**src/rtl/dc_pkg.sv**
```systemverilog
// Shared constants and state encoding for the rr_grant_idx arbiter and its
// downstream dc decoder.
package dc_pkg;

  // Default index width (N = 2**DEF_WIDTH requesters) and hold-counter width.
  localparam int unsigned DEF_WIDTH  = 2;
  localparam int unsigned DEF_HOLD_W = 8;

  // Arbiter state: no owner, or a grant is being held.
  typedef enum logic {
    IDLE  = 1'b0,
    GRANT = 1'b1
  } arb_state_e;

endpackage : dc_pkg

```
**src/rtl/rr_grant_idx_pick.sv**
```systemverilog
// rr_pick: rotating-priority search. Returns the first requester at or after
// ptr (wrapping modulo N) and a flag saying whether any requester is active.
//   req : N-bit request vector
//   ptr : search start index
//   idx : selected index (0 when any=0)
//   any : at least one request bit is set
module rr_pick #(
  parameter int unsigned width = 2
) (
  input  logic [(1<<width)-1:0] req,
  input  logic [width-1:0]      ptr,
  output logic [width-1:0]      idx,
  output logic                  any
);

  localparam int unsigned N = 1 << width;

  logic [width-1:0] cand;

  // Walk ptr, ptr+1, ... with natural width-bit wrap; first hit wins.
  always_comb begin
    idx  = '0;
    any  = 1'b0;
    cand = '0;
    for (int k = 0; k < N; k++) begin
      cand = ptr + width'(k);
      if (!any && req[cand]) begin
        idx = cand;
        any = 1'b1;
      end
    end
  end

endmodule : rr_pick

```
**src/rtl/rr_grant_idx.sv**
```systemverilog
// rr_grant_idx: round-robin arbiter producing a registered binary grant index
// and grant-valid that feed a one-hot decoder (dc.a / dc.Ena).
//   clk, rst_n : clock, asynchronous active-low reset
//   req        : request vector, bit i = requester i
//   done       : current owner releases the grant (only looked at while Ena=1)
//   a          : granted index (holds its value while idle)
//   Ena        : grant valid
//   Tout       : one-cycle pulse when the hold limit forced the release
module rr_grant_idx
  import dc_pkg::*;
#(
  parameter int unsigned width    = DEF_WIDTH,
  parameter int unsigned HOLD_W   = DEF_HOLD_W,
  parameter int unsigned MAX_HOLD = 16
) (
  input  logic                  clk,
  input  logic                  rst_n,
  input  logic [(1<<width)-1:0] req,
  input  logic                  done,
  output logic [width-1:0]      a,
  output logic                  Ena,
  output logic                  Tout
);

  localparam int unsigned N = 1 << width;
  localparam logic        HAS_LIMIT = (MAX_HOLD != 0);
  // Last permitted counter value; only meaningful when HAS_LIMIT.
  localparam logic [HOLD_W-1:0] LIMIT_CNT =
    (MAX_HOLD != 0) ? HOLD_W'(MAX_HOLD - 1) : '0;

  arb_state_e        state_q, state_d;
  logic [width-1:0]  ptr_q,   ptr_d;
  logic [width-1:0]  a_q,     a_d;
  logic [HOLD_W-1:0] cnt_q,   cnt_d;
  logic              tout_q,  tout_d;

  logic [width-1:0]  pick_idx_c;
  logic              pick_any_c;
  logic              own_req_c;
  logic              limit_hit_c;

  rr_pick #(
    .width (width)
  ) u_pick (
    .req (req),
    .ptr (ptr_q),
    .idx (pick_idx_c),
    .any (pick_any_c)
  );

  assign own_req_c   = req[a_q];
  assign limit_hit_c = HAS_LIMIT && (cnt_q == LIMIT_CNT);

  // Next-state: grant from IDLE, release on done / dropped request / limit.
  always_comb begin
    state_d = state_q;
    ptr_d   = ptr_q;
    a_d     = a_q;
    cnt_d   = cnt_q;
    tout_d  = 1'b0;
    unique case (state_q)
      IDLE: begin
        if (pick_any_c) begin
          state_d = GRANT;
          a_d     = pick_idx_c;
          cnt_d   = '0;
        end
      end
      GRANT: begin
        if (done || !own_req_c || limit_hit_c) begin
          state_d = IDLE;
          ptr_d   = a_q + width'(1);
          // Timeout only when the limit is the sole reason for releasing.
          tout_d  = limit_hit_c && !done && own_req_c;
        end else begin
          cnt_d   = cnt_q + HOLD_W'(1);
        end
      end
      default: state_d = IDLE;
    endcase
  end

  // State and output registers.
  always_ff @(posedge clk or negedge rst_n) begin
    if (!rst_n) begin
      state_q <= IDLE;
      ptr_q   <= '0;
      a_q     <= '0;
      cnt_q   <= '0;
      tout_q  <= 1'b0;
    end else begin
      state_q <= state_d;
      ptr_q   <= ptr_d;
      a_q     <= a_d;
      cnt_q   <= cnt_d;
      tout_q  <= tout_d;
    end
  end

  assign a    = a_q;
  assign Ena  = (state_q == GRANT);
  assign Tout = tout_q;

endmodule : rr_grant_idx
```
**config.mk**
```make
export PLATFORM = ihp-sg13g2
export DESIGN_NAME = rr_grant_idx
export DESIGN_NICKNAME = d
export VERILOG_FILES = /design/src/rtl/dc_pkg.sv /design/src/rtl/rr_grant_idx_pick.sv /design/src/rtl/rr_grant_idx.sv
export SDC_FILE = /design/constraint.sdc
export NUM_CORES = 1
export LEC_CHECK = 0
export BUFFER_PORTS_ARGS = -buffer_cell sg13g2_buf_1
export CORE_MARGIN = 20
export CORE_UTILIZATION = 39
export DETAILED_ROUTE_END_ITERATION = 12
export HOLD_SLACK_MARGIN = 0.05
export PLACE_DENSITY = 0.65
export SKIP_CTS_REPAIR_TIMING = 1
export SLEW_MARGIN = 10
export SYNTH_ARGS = -nofsm -noshare
export SYNTH_HDL_FRONTEND = slang
export SYNTH_SLANG_ARGS = --single-unit
```
**constraint.sdc**
```tcl
create_clock -name clk -period 2.48 [get_ports clk]
set_clock_uncertainty 0.05 [all_clocks]
set_input_delay 0.124 -clock clk [delete_from_list [all_inputs] [get_ports clk]]
set_output_delay 0.124 -clock clk [all_outputs]
set_load 0.05 [all_outputs]
```
==> results of run 1 <==
## kinds of logic after synthesis
logic type / synth area share (%)
AOI/OAI and AO/OA: 8.41
xor gates and xnor gates: 0.922
buffers and inverters: 4.72
DFF: 43.6
muxes: 6.91
and+or+nand+nor: 35.5
## worst max-delay path: cells and delay by family (launching register included)
family           cells  cell delay [ps]
and+or+nand+nor      3              690
DFF                  1              240
muxes                1              170
## final cells by class
class	instances	area, um2
inverter	6	32.7
clock buffer	3	27.2
fill	232	2160
sequential	14	686
multi-input combinational	74	815
timing repair buffer	15	109
## through the flow
step,instances,power (mW)
floorplan,99,0.742
global placement,109,0.816
detailed placement,109,0.823
CTS,112,0.887
global route,112,0.937
finish,112,0.885
## sequential cells by signal, indices dropped and copies added, names as in the netlist
name   flops
Tout       1
Ena        1
cnt_q      8
ptr_q      2
a          2
## routing by layer
metal | part of all wire, % | track usage [%] | vias to the layer above | wire (um)
Metal2 | 52 | 9.71 | 371 | 1460
Metal5 | 0 | 0 | - | 0
Metal1 | - | - | 406 | -
Metal4 | 4.4 | 0.458 | 0 | 124
Metal3 | 44 | 5.84 | 26 | 1240
## placed cells by master (no fill, tap or decap), drive strengths merged, types with 5 or more instances in the layout
| cell | Yosys | final |
|---|---|---|
| nand2 | 5 | 5 |
| mux2 | 6 | 6 |
| nand3 | 12 | 12 |
| dfrbpq | 14 | 14 |
| buf | 5 | 18 |
| or4 | 5 | 5 |
| and2 | 6 | 6 |
| inv | 6 | 6 |
| o21ai | 7 | 7 |
| nand4 | 11 | 11 |
## where the power goes
| group | internal (mW) | switching, mW |
|---|---|---|
| Clock | 0.0244 | 0.0429 |
| Sequential | 0.431 | 0.0815 |
| Combinational | 0.128 | 0.177 |
| Total | 0.584 | 0.301 |
## path summary, 6_finish.rpt
path,start,endpoint,slack [ps],cells after the start
max in group asynchronous,rst_n,cnt_q[7]$_DFFE_PN0P_,1880,2
min,req[1],a[0]$_DFFE_PN0P_,210,4
min in group asynchronous,rst_n,a[1]$_DFFE_PN0P_,220,1
max reg2reg,a[1]$_DFFE_PN0P_,cnt_q[0]$_DFFE_PN0P_,1210,4
min reg2reg,ptr_q[0]$_DFFE_PN0P_,ptr_q[0]$_DFFE_PN0P_,300,1
max,a[1]$_DFFE_PN0P_,cnt_q[0]$_DFFE_PN0P_,1210,4
==> metrics.txt, run 1 <==
HPWL Detailed between 2000 and 2500 um; gr ovfl total 0; post-route cell area around 1700 um2; cells after synthesis 99; Final ANT Viol Nets 0; # DRC 0; CTS tree built; first-pass GRT wire length between 4000 and 5000 um; Post-Syn Area 1570 um2; PwrDens around 530 nW/um2; fmax 0.788 GHz; total negative slack 0 ps; Post-layout nets around 120; clock slew at reported path FFs ~80 ps; Post-Synthesis Net Count ~110; Vert. Die Dim 104 um; DIE WIDTH 104 um; Core Util, Final 43.6%; wire length per cell roughly 25 um; gr usage total 3.86%; share of layout cells above drive strength 1 around 5.4%; Rows 16; CP max-delay cell nand4_1; Final WS setup about 1200 ps; status complete, no violations; H-tree depth 1; Avg Inst Size Synth 15.9 um2; Data required, critical path between 2000 and 2500 ps; Iteration-0 DRC Markers a little under 80; Seq/Total Area, Yosys between 40% and 50%; CTS root buf buf_2; CP Class reg -> reg; Die Area between 10000 and 15000 um2; Synth area leaders dfrbpq_1, nand4_1, mux2_1, nand3_1, or4_1; GP Congestion 0.453; max_slew headroom between 80% and 90%; clk sinks 14; max cap viols 0; initial core utilization about two fifths; largest net degree at the start of global routing 9; maximum clock path buffer count 2; period utilisation layout between 50% and 60%; initial antenna violation count 0; drt total wl around 2800 um; DP Area 1640 um2; IO Pins 11; CP Cell Sequence mux2_1 -> nand4_1 -> nand4_1 -> nand3_1; Num CTS Buffers 3; I/O Buffers 10; flops & latches, synth 14; top-count cell post-synth dfrbpq_1; core footprint around 3800 um2; CP dominant cell by count nand4_1; worst skew pair latency roughly 170 ps; Pleak around 140 nW; post-synthesis cell type count 26; max incr delay on CP about 420 ps; Worst Hold Margin between 200 and 250 ps; Final setup viols 0; Vias/cell approximately 7; Synth Flop Type dfrbpq_1; Post-synth top cells dfrbpq_1, nand3_1, nand4_1; 1st-pass router iterations 4; via count about 800; Max Slew Vio Count 0; max-fanout violation count 0; min Tclk post-route about 1300 ps; vias in the first global route just over 800; crit path launch type flop; crit path DAT about 1300 ps; HP Class in -> reg; cell taking the most area after synthesis dfrbpq_1; TAP cells 0; Layout area overhead 5.99%; RSZ-0062 raised after global routing no; crit-path max FO 7; final hold vios 0; pre-CTS WS about 1300 ps; Ant. Diodes 0; Crit. End Element flop; VDD IR-drop max between 2 and 2.5 mV; Ys Warns 1; Synth top area share 43.6%; worst slew pin tran between 400 and 500 ps
No activity file was read; power rests on OpenSTA's default activity.
==> inputs of run 2 (changes only) <==
==> constraint.sdc (replaced) <==
create_clock -name clk -period 1.2 [get_ports clk]
set_clock_uncertainty 0.05 [all_clocks]
set_input_delay 0.06 -clock clk [delete_from_list [all_inputs] [get_ports clk]]
set_output_delay 0.06 -clock clk [all_outputs]
set_load 0.05 [all_outputs]
==> run 2 against run 1 <==
Hold slack got worse by 67 ps. Register-to-register slack got worse by 1100 ps. Global-route usage decreased by 0.18 points. Critical path depth increased by 1. Wire length decreased by 0.75%. Final cell count increased by 5.4%. Via count unchanged. Maximum frequency increased by 15%. Sequential cell count unchanged. Sequential power increased by 100%. Critical endpoint is now cnt_q[6]$_DFFE_PN0P_. Largest power group unchanged.
==> metrics.txt, run 2 (synthesized netlist as in run 1, its figures left out) <==
status complete, no violations (unchanged); # DRC 0 (unchanged); Bufs and invs on worst path 1 (was 0); wire length per cell 23.7 um (was 25.2 um); Ant. Diodes 0 (unchanged); 1st-pass router iterations 4 (unchanged); Vias/cell 6.81 (was 7.17); max incr delay on CP 260 ps (was 420 ps); GP Congestion 0.459 (was 0.453); CTS tree built (unchanged); Top reg by flops cnt_q (unchanged); fin cells 118 (was 112); max_slew headroom 91.2% (was 81.2%); Max Slew Vio Count 0 (unchanged); clk sinks 14 (unchanged); crit path DAT 1110 ps (was 1270 ps); initial antenna violation count 0 (unchanged); Final WS setup 92.5 ps (was 1210 ps); crit-path max FO 5 (was 7); crit path launch type flop (unchanged); gr ovfl total 0 (unchanged); worst slew pin tran 220 ps (was 471 ps); gr usage total 3.68% (was 3.86%); commonest non-fill, non-tap cell in the layout buf_1 (unchanged); initial core utilization 41.1% (unchanged); Metal4 GRT Util 0% (was 0.458%); I/O Buffers 10 (unchanged); Vert. Die Dim 104 um (unchanged); DP Area 1670 um2 (was 1640 um2); commonest cells after routing, fill and taps aside buf_1, dfrbpq_1, nand3_1, nand4_1, o21ai_1 (unchanged); share of layout cells above drive strength 1 9.32% (was 5.36%); H-tree depth 1 (unchanged); worst skew pair latency 170 ps (about the same); Iteration-0 DRC Markers 86 (was 79); Final ANT Viol Nets 0 (unchanged); CP max-delay cell dfrbpq_1 (was nand4_1); VDD IR-drop max 7.95 mV (was 2.39 mV); core footprint 3830 um2 (unchanged); PwrDens 1080 nW/um2 (was 530 nW/um2); Largest delay share family, worst path flip-flops (was simple AND/OR/NAND/NOR gates); placed insts 113 (was 109); HP Class in -> async (was in -> reg); CTS root buf buf_2 (unchanged); fmax 0.903 GHz (was 0.788 GHz); CP Cell Sequence mux2_1 -> a22oi_1 -> buf_1 -> or4_1 -> nand3_1 (was mux2_1 -> nand4_1 -> nand4_1 -> nand3_1); Crit. End Element flop (unchanged); Largest register FFs 8 (unchanged); Data required, critical path 1200 ps (was 2480 ps); Pleak 136 nW (was 143 nW); CP Class reg -> reg (unchanged); via count 803 (unchanged); # fillers 244 (was 232); IO Pins 11 (unchanged); max cap viols 0 (unchanged); largest net degree at the start of global routing 9 (unchanged); total negative slack 0 ps (unchanged); WL Metal4 100 um (was 124 um); Post-layout nets 127 (was 121); Layout area overhead 10.0% (was 5.99%); max-fanout violation count 0 (unchanged); pre-CTS WS 95.4 ps (was 1270 ps); Rows 16 (unchanged); post-route cell area 1730 um2 (was 1670 um2); RSZ-0062 raised after global routing no (unchanged); Die Area 10700 um2 (unchanged); routed wl Metal3 1120 um (was 1240 um); clock slew at reported path FFs 80 ps (about the same); drt total wl 2800 um (was 2820 um); period utilisation layout 92.3% (was 51.2%); final hold vios 0 (unchanged); maximum clock path buffer count 2 (unchanged); GR Util Metal2 10.0% (was 9.71%); vias in the first global route 745 (was 807); DIE WIDTH 104 um (unchanged); Metal3 Use GR 5.34% (was 5.84%); DRT Metal2 WL 1580 um (was 1460 um); Final setup viols 0 (unchanged); min Tclk post-route 1110 ps (was 1270 ps); TAP cells 0 (unchanged); HPWL Detailed 2150 um (was 2090 um); first-pass GRT wire length 4390 um (was 4670 um); Num CTS Buffers 3 (unchanged); grt peak-use layer Metal2 (unchanged)
-- run 2: changes by cell type in the layout (fill, tap and decap cells not counted), sizes merged --
cell  before  now
buf       18   24
-- run 2: worst register-to-register path: cells and delay by family (launching register included) --
family	cells	stage delay, ps
AND/OR/NAND/NOR	2	190
buffers and inverters	1	150
AO/OA/AOI/OAI	1	140
multiplexers	1	200
flip-flops	1	260
-- run 2: path summary, 6_finish.rpt --
| path | start | endpoint | slack, ps | cells past startpoint |
|---|---|---|---|---|
| max in group asynchronous | rst_n | a[0]$_DFFE_PN0P_ | 740 | 2 |
| min in group clk | req[1] | a[0]$_DFFE_PN0P_ | 150 | 4 |
| hold / removal | rst_n | cnt_q[1]$_DFFE_PN0P_ | 140 | 1 |
| hold reg to reg | ptr_q[0]$_DFFE_PN0P_ | ptr_q[0]$_DFFE_PN0P_ | 290 | 1 |
| setup reg to reg | a[1]$_DFFE_PN0P_ | cnt_q[6]$_DFFE_PN0P_ | 90 | 5 |
| setup / recovery | a[1]$_DFFE_PN0P_ | cnt_q[6]$_DFFE_PN0P_ | 90 | 5 |
-- run 2: area by class of cell --
cell class,count,area (um2),share of cell area [%]
multi-input combinational,74,815,47.0
inverter,6,32.7,1.88
sequential,14,686,39.6
timing repair buffer,21,172,9.95
clock buffer,3,27.2,1.57
-- run 2: power breakdown --
part / internal [mW] / total (mW) / switching (mW)
Clock: 0.0503 / 0.135 / 0.0841
Sequential: 0.891 / 1.03 / 0.140
Combinational: 0.300 / 0.705 / 0.405
Total: 1.24 / 1.87 / 0.629
-- run 2: routing by layer --
metal   up-vias  share of wire (%)
Metal4        0                3.6
Metal5        -                  0
Metal3       30                 40
Metal1      421                  -
Metal2      352                 56
-- run 2: per-stage QoR --
step	utilization [%]	hold slack (ps)	power [mW]
6_report	45.2	142	1.87
5_1_grt	45.2	140	1.97
4_1_cts	44.4	142	1.85
3_5_place_dp	43.7	276	1.72
3_3_place_gp	43.7	280	1.71
2_1_floorplan	-	107	1.53
==> inputs of run 3 (changes only) <==
--- a/config.mk
+++ b/config.mk
@@ -6,11 +6,11 @@
 export NUM_CORES = 1
 export LEC_CHECK = 0
 export BUFFER_PORTS_ARGS = -buffer_cell sg13g2_buf_1
-export CORE_MARGIN = 20
-export CORE_UTILIZATION = 39
+export CORE_AREA = 20 20 83 86
 export DETAILED_ROUTE_END_ITERATION = 12
+export DIE_AREA = 0 0 103 106
 export HOLD_SLACK_MARGIN = 0.05
-export PLACE_DENSITY = 0.65
+export PLACE_DENSITY = 0.66
 export SKIP_CTS_REPAIR_TIMING = 1
 export SLEW_MARGIN = 10
 export SYNTH_ARGS = -nofsm -noshare
==> constraint.sdc (replaced) <==
create_clock -name clk -period 1.2 [get_ports clk]
set_clock_uncertainty 0.05 [all_clocks]
set_input_delay 0.18 -clock clk [delete_from_list [all_inputs] [get_ports clk]]
set_output_delay 0.18 -clock clk [all_outputs]
set_load 0.05 [all_outputs]
==> run 3 against run 2 <==
Final cell count down 2.5%. Clock-buffer cell count is the same. Sequential power about the same. First-iteration DRC count fell by 38%. Largest cell class unchanged. Die area up 1.8%. Sequential share of layout area grew 0.85 points.
==> metrics.txt, run 3 (synthesized netlist as in run 1, its figures left out) <==
status complete, no violations (unchanged); CTS root buf buf_2 (unchanged); # fillers 227 (was 244); # DRC 0 (unchanged); max_slew headroom 91.1% (was 91.2%); share of layout cells above drive strength 1 7.83% (was 9.32%); Vert. Die Dim 106 um (was 104 um); initial core utilization 41.7% (was 41.1%); IO Pins 11 (unchanged); initial antenna violation count 0 (unchanged); drt total wl 2710 um (was 2800 um); H-tree depth 1 (unchanged); Pwr Total 1.84 mW (was 1.87 mW); DIE WIDTH 103 um (was 104 um); max cap viols 0 (unchanged); HPWL Detailed 2020 um (was 2150 um); Max Slew Vio Count 0 (unchanged); register share of total power 57.6% (was 55.1%); fin cells 115 (was 118); final hold vios 0 (unchanged); worst skew pair latency 170 ps (about the same); Largest register FFs 8 (unchanged); Final setup viols 0 (unchanged); CTS tree built (unchanged); Pint 1.22 mW (was 1.24 mW); GP Congestion 0.459 (about the same); Data required, critical path 1210 ps (was 1200 ps); gr ovfl total 0 (unchanged); Comb power frac 34.8% (was 37.7%); Worst Hold Margin 267 ps (was 142 ps); Ant. Diodes 0 (unchanged); Die Area 10900 um2 (was 10700 um2); Pleak 138 nW (was 136 nW); I/O Buffers 10 (unchanged); commonest cells after routing, fill and taps aside buf_1, dfrbpq_1, nand3_1, nand4_1, o21ai_1 (unchanged); PwrDens 1080 nW/um2 (about the same); Clock Power Share 7.6% (was 7.2%); max-fanout violation count 0 (unchanged); commonest non-fill, non-tap cell in the layout buf_1 (unchanged); first-pass GRT wire length 4570 um (was 4390 um); total negative slack 0 ps (unchanged); HP Class in -> async (unchanged); net switching power 0.616 mW (was 0.629 mW); Iteration-0 DRC Markers 53 (was 86); crit path DAT 1110 ps (about the same); vias in the first global route 779 (was 745); maximum clock path buffer count 2 (unchanged); Num CTS Buffers 3 (unchanged); gr usage total 3.71% (was 3.68%); fmax 0.913 GHz (was 0.903 GHz); Crit. End Element flop (unchanged); period utilisation layout 91.3% (was 92.3%); min Tclk post-route 1100 ps (was 1110 ps); Layout area overhead 7.72% (was 10.0%); Post-layout nets 124 (was 127); core footprint 3770 um2 (was 3830 um2); Top reg by flops cnt_q (unchanged); placed insts 112 (was 113); wire length per cell 23.6 um (was 23.7 um); Rows 16 (unchanged); Final ANT Viol Nets 0 (unchanged); via count 781 (was 803); crit path launch type flop (unchanged); worst slew pin tran 223 ps (was 220 ps); 1st-pass router iterations 4 (unchanged); Core Util, Final 45.0% (was 45.2%); sw frac 33.5% (was 33.6%); clock slew at reported path FFs 70 ps (was 80 ps); CP Class reg -> reg (unchanged); cell depth of the worst flop-to-flop path 4 (was 5); crit-path max FO 7 (was 5); TAP cells 0 (unchanged); VDD IR-drop max 6.89 mV (was 7.95 mV); largest net degree at the start of global routing 9 (unchanged); clk sinks 14 (unchanged); RSZ-0062 raised after global routing no (unchanged); Vias/cell 6.79 (was 6.81)
run 3: cell count changes in the layout (fill, tap and decap cells not counted):
cell,delta
buf_4,-2
buf_1,-1
run 3: cell type report:
class                      count  area, um2  area share [%]
sequential                    14        686            40.4
timing repair buffer          18        136            8.02
inverter                       6       32.7            1.93
clock buffer                   3       27.2            1.60
multi-input combinational     74        815            48.0
run 3: through the flow:
| step | instance area [um2] | setup WS [ps] |
|---|---|---|
| after floorplan | 1570 | 70.7 |
| after global placement | 1670 | 96.8 |
| after detailed placement | 1670 | 91.0 |
| after CTS | 1690 | 81.3 |
| after global routing | 1700 | 5.73 |
| final | 1700 | 105 |
run 3: routing by layer:
layer   wire, um  global-route usage, %  share of wire [%]  up-vias
Metal5         0                      0                  0        -
Metal1         -                      -                  -      412
Metal3      1100                   5.33                 40       21
Metal2      1510                   10.3                 56      348
Metal4       105                      0                3.9        0
run 3: worst max-delay path, cell delays in order, from the launching register on:
cell      delay (ps)
dfrbpq_1         270
and4_2           240
and2_2           150
o21ai_1          120
mux2_1           160
run 3: power by group through the flow:
| stage | Clock, mW | Sequential (mW) | Combinational (mW) |
|---|---|---|---|
| after CTS | 0.144 | 1.05 | 0.640 |
| after detailed placement | 0 | 1.07 | 0.637 |
| final | 0.139 | 1.06 | 0.639 |
| after floorplan | 0 | 1.10 | 0.430 |
| after global placement | 0 | 1.07 | 0.632 |
| after global routing | 0.163 | 1.08 | 0.714 |
run 3: final timing paths:
kind,startpoint,to,slack (ps)
worst max-delay path,cnt_q[1]$_DFFE_PN0P_,ptr_q[0]$_DFFE_PN0P_,100
worst min-delay path,rst_n,cnt_q[1]$_DFFE_PN0P_,270
worst max register to register,cnt_q[1]$_DFFE_PN0P_,ptr_q[0]$_DFFE_PN0P_,100
worst min register to register,ptr_q[0]$_DFFE_PN0P_,ptr_q[0]$_DFFE_PN0P_,300
max in group asynchronous,rst_n,a[0]$_DFFE_PN0P_,630
min in group clk,req[1],a[0]$_DFFE_PN0P_,270
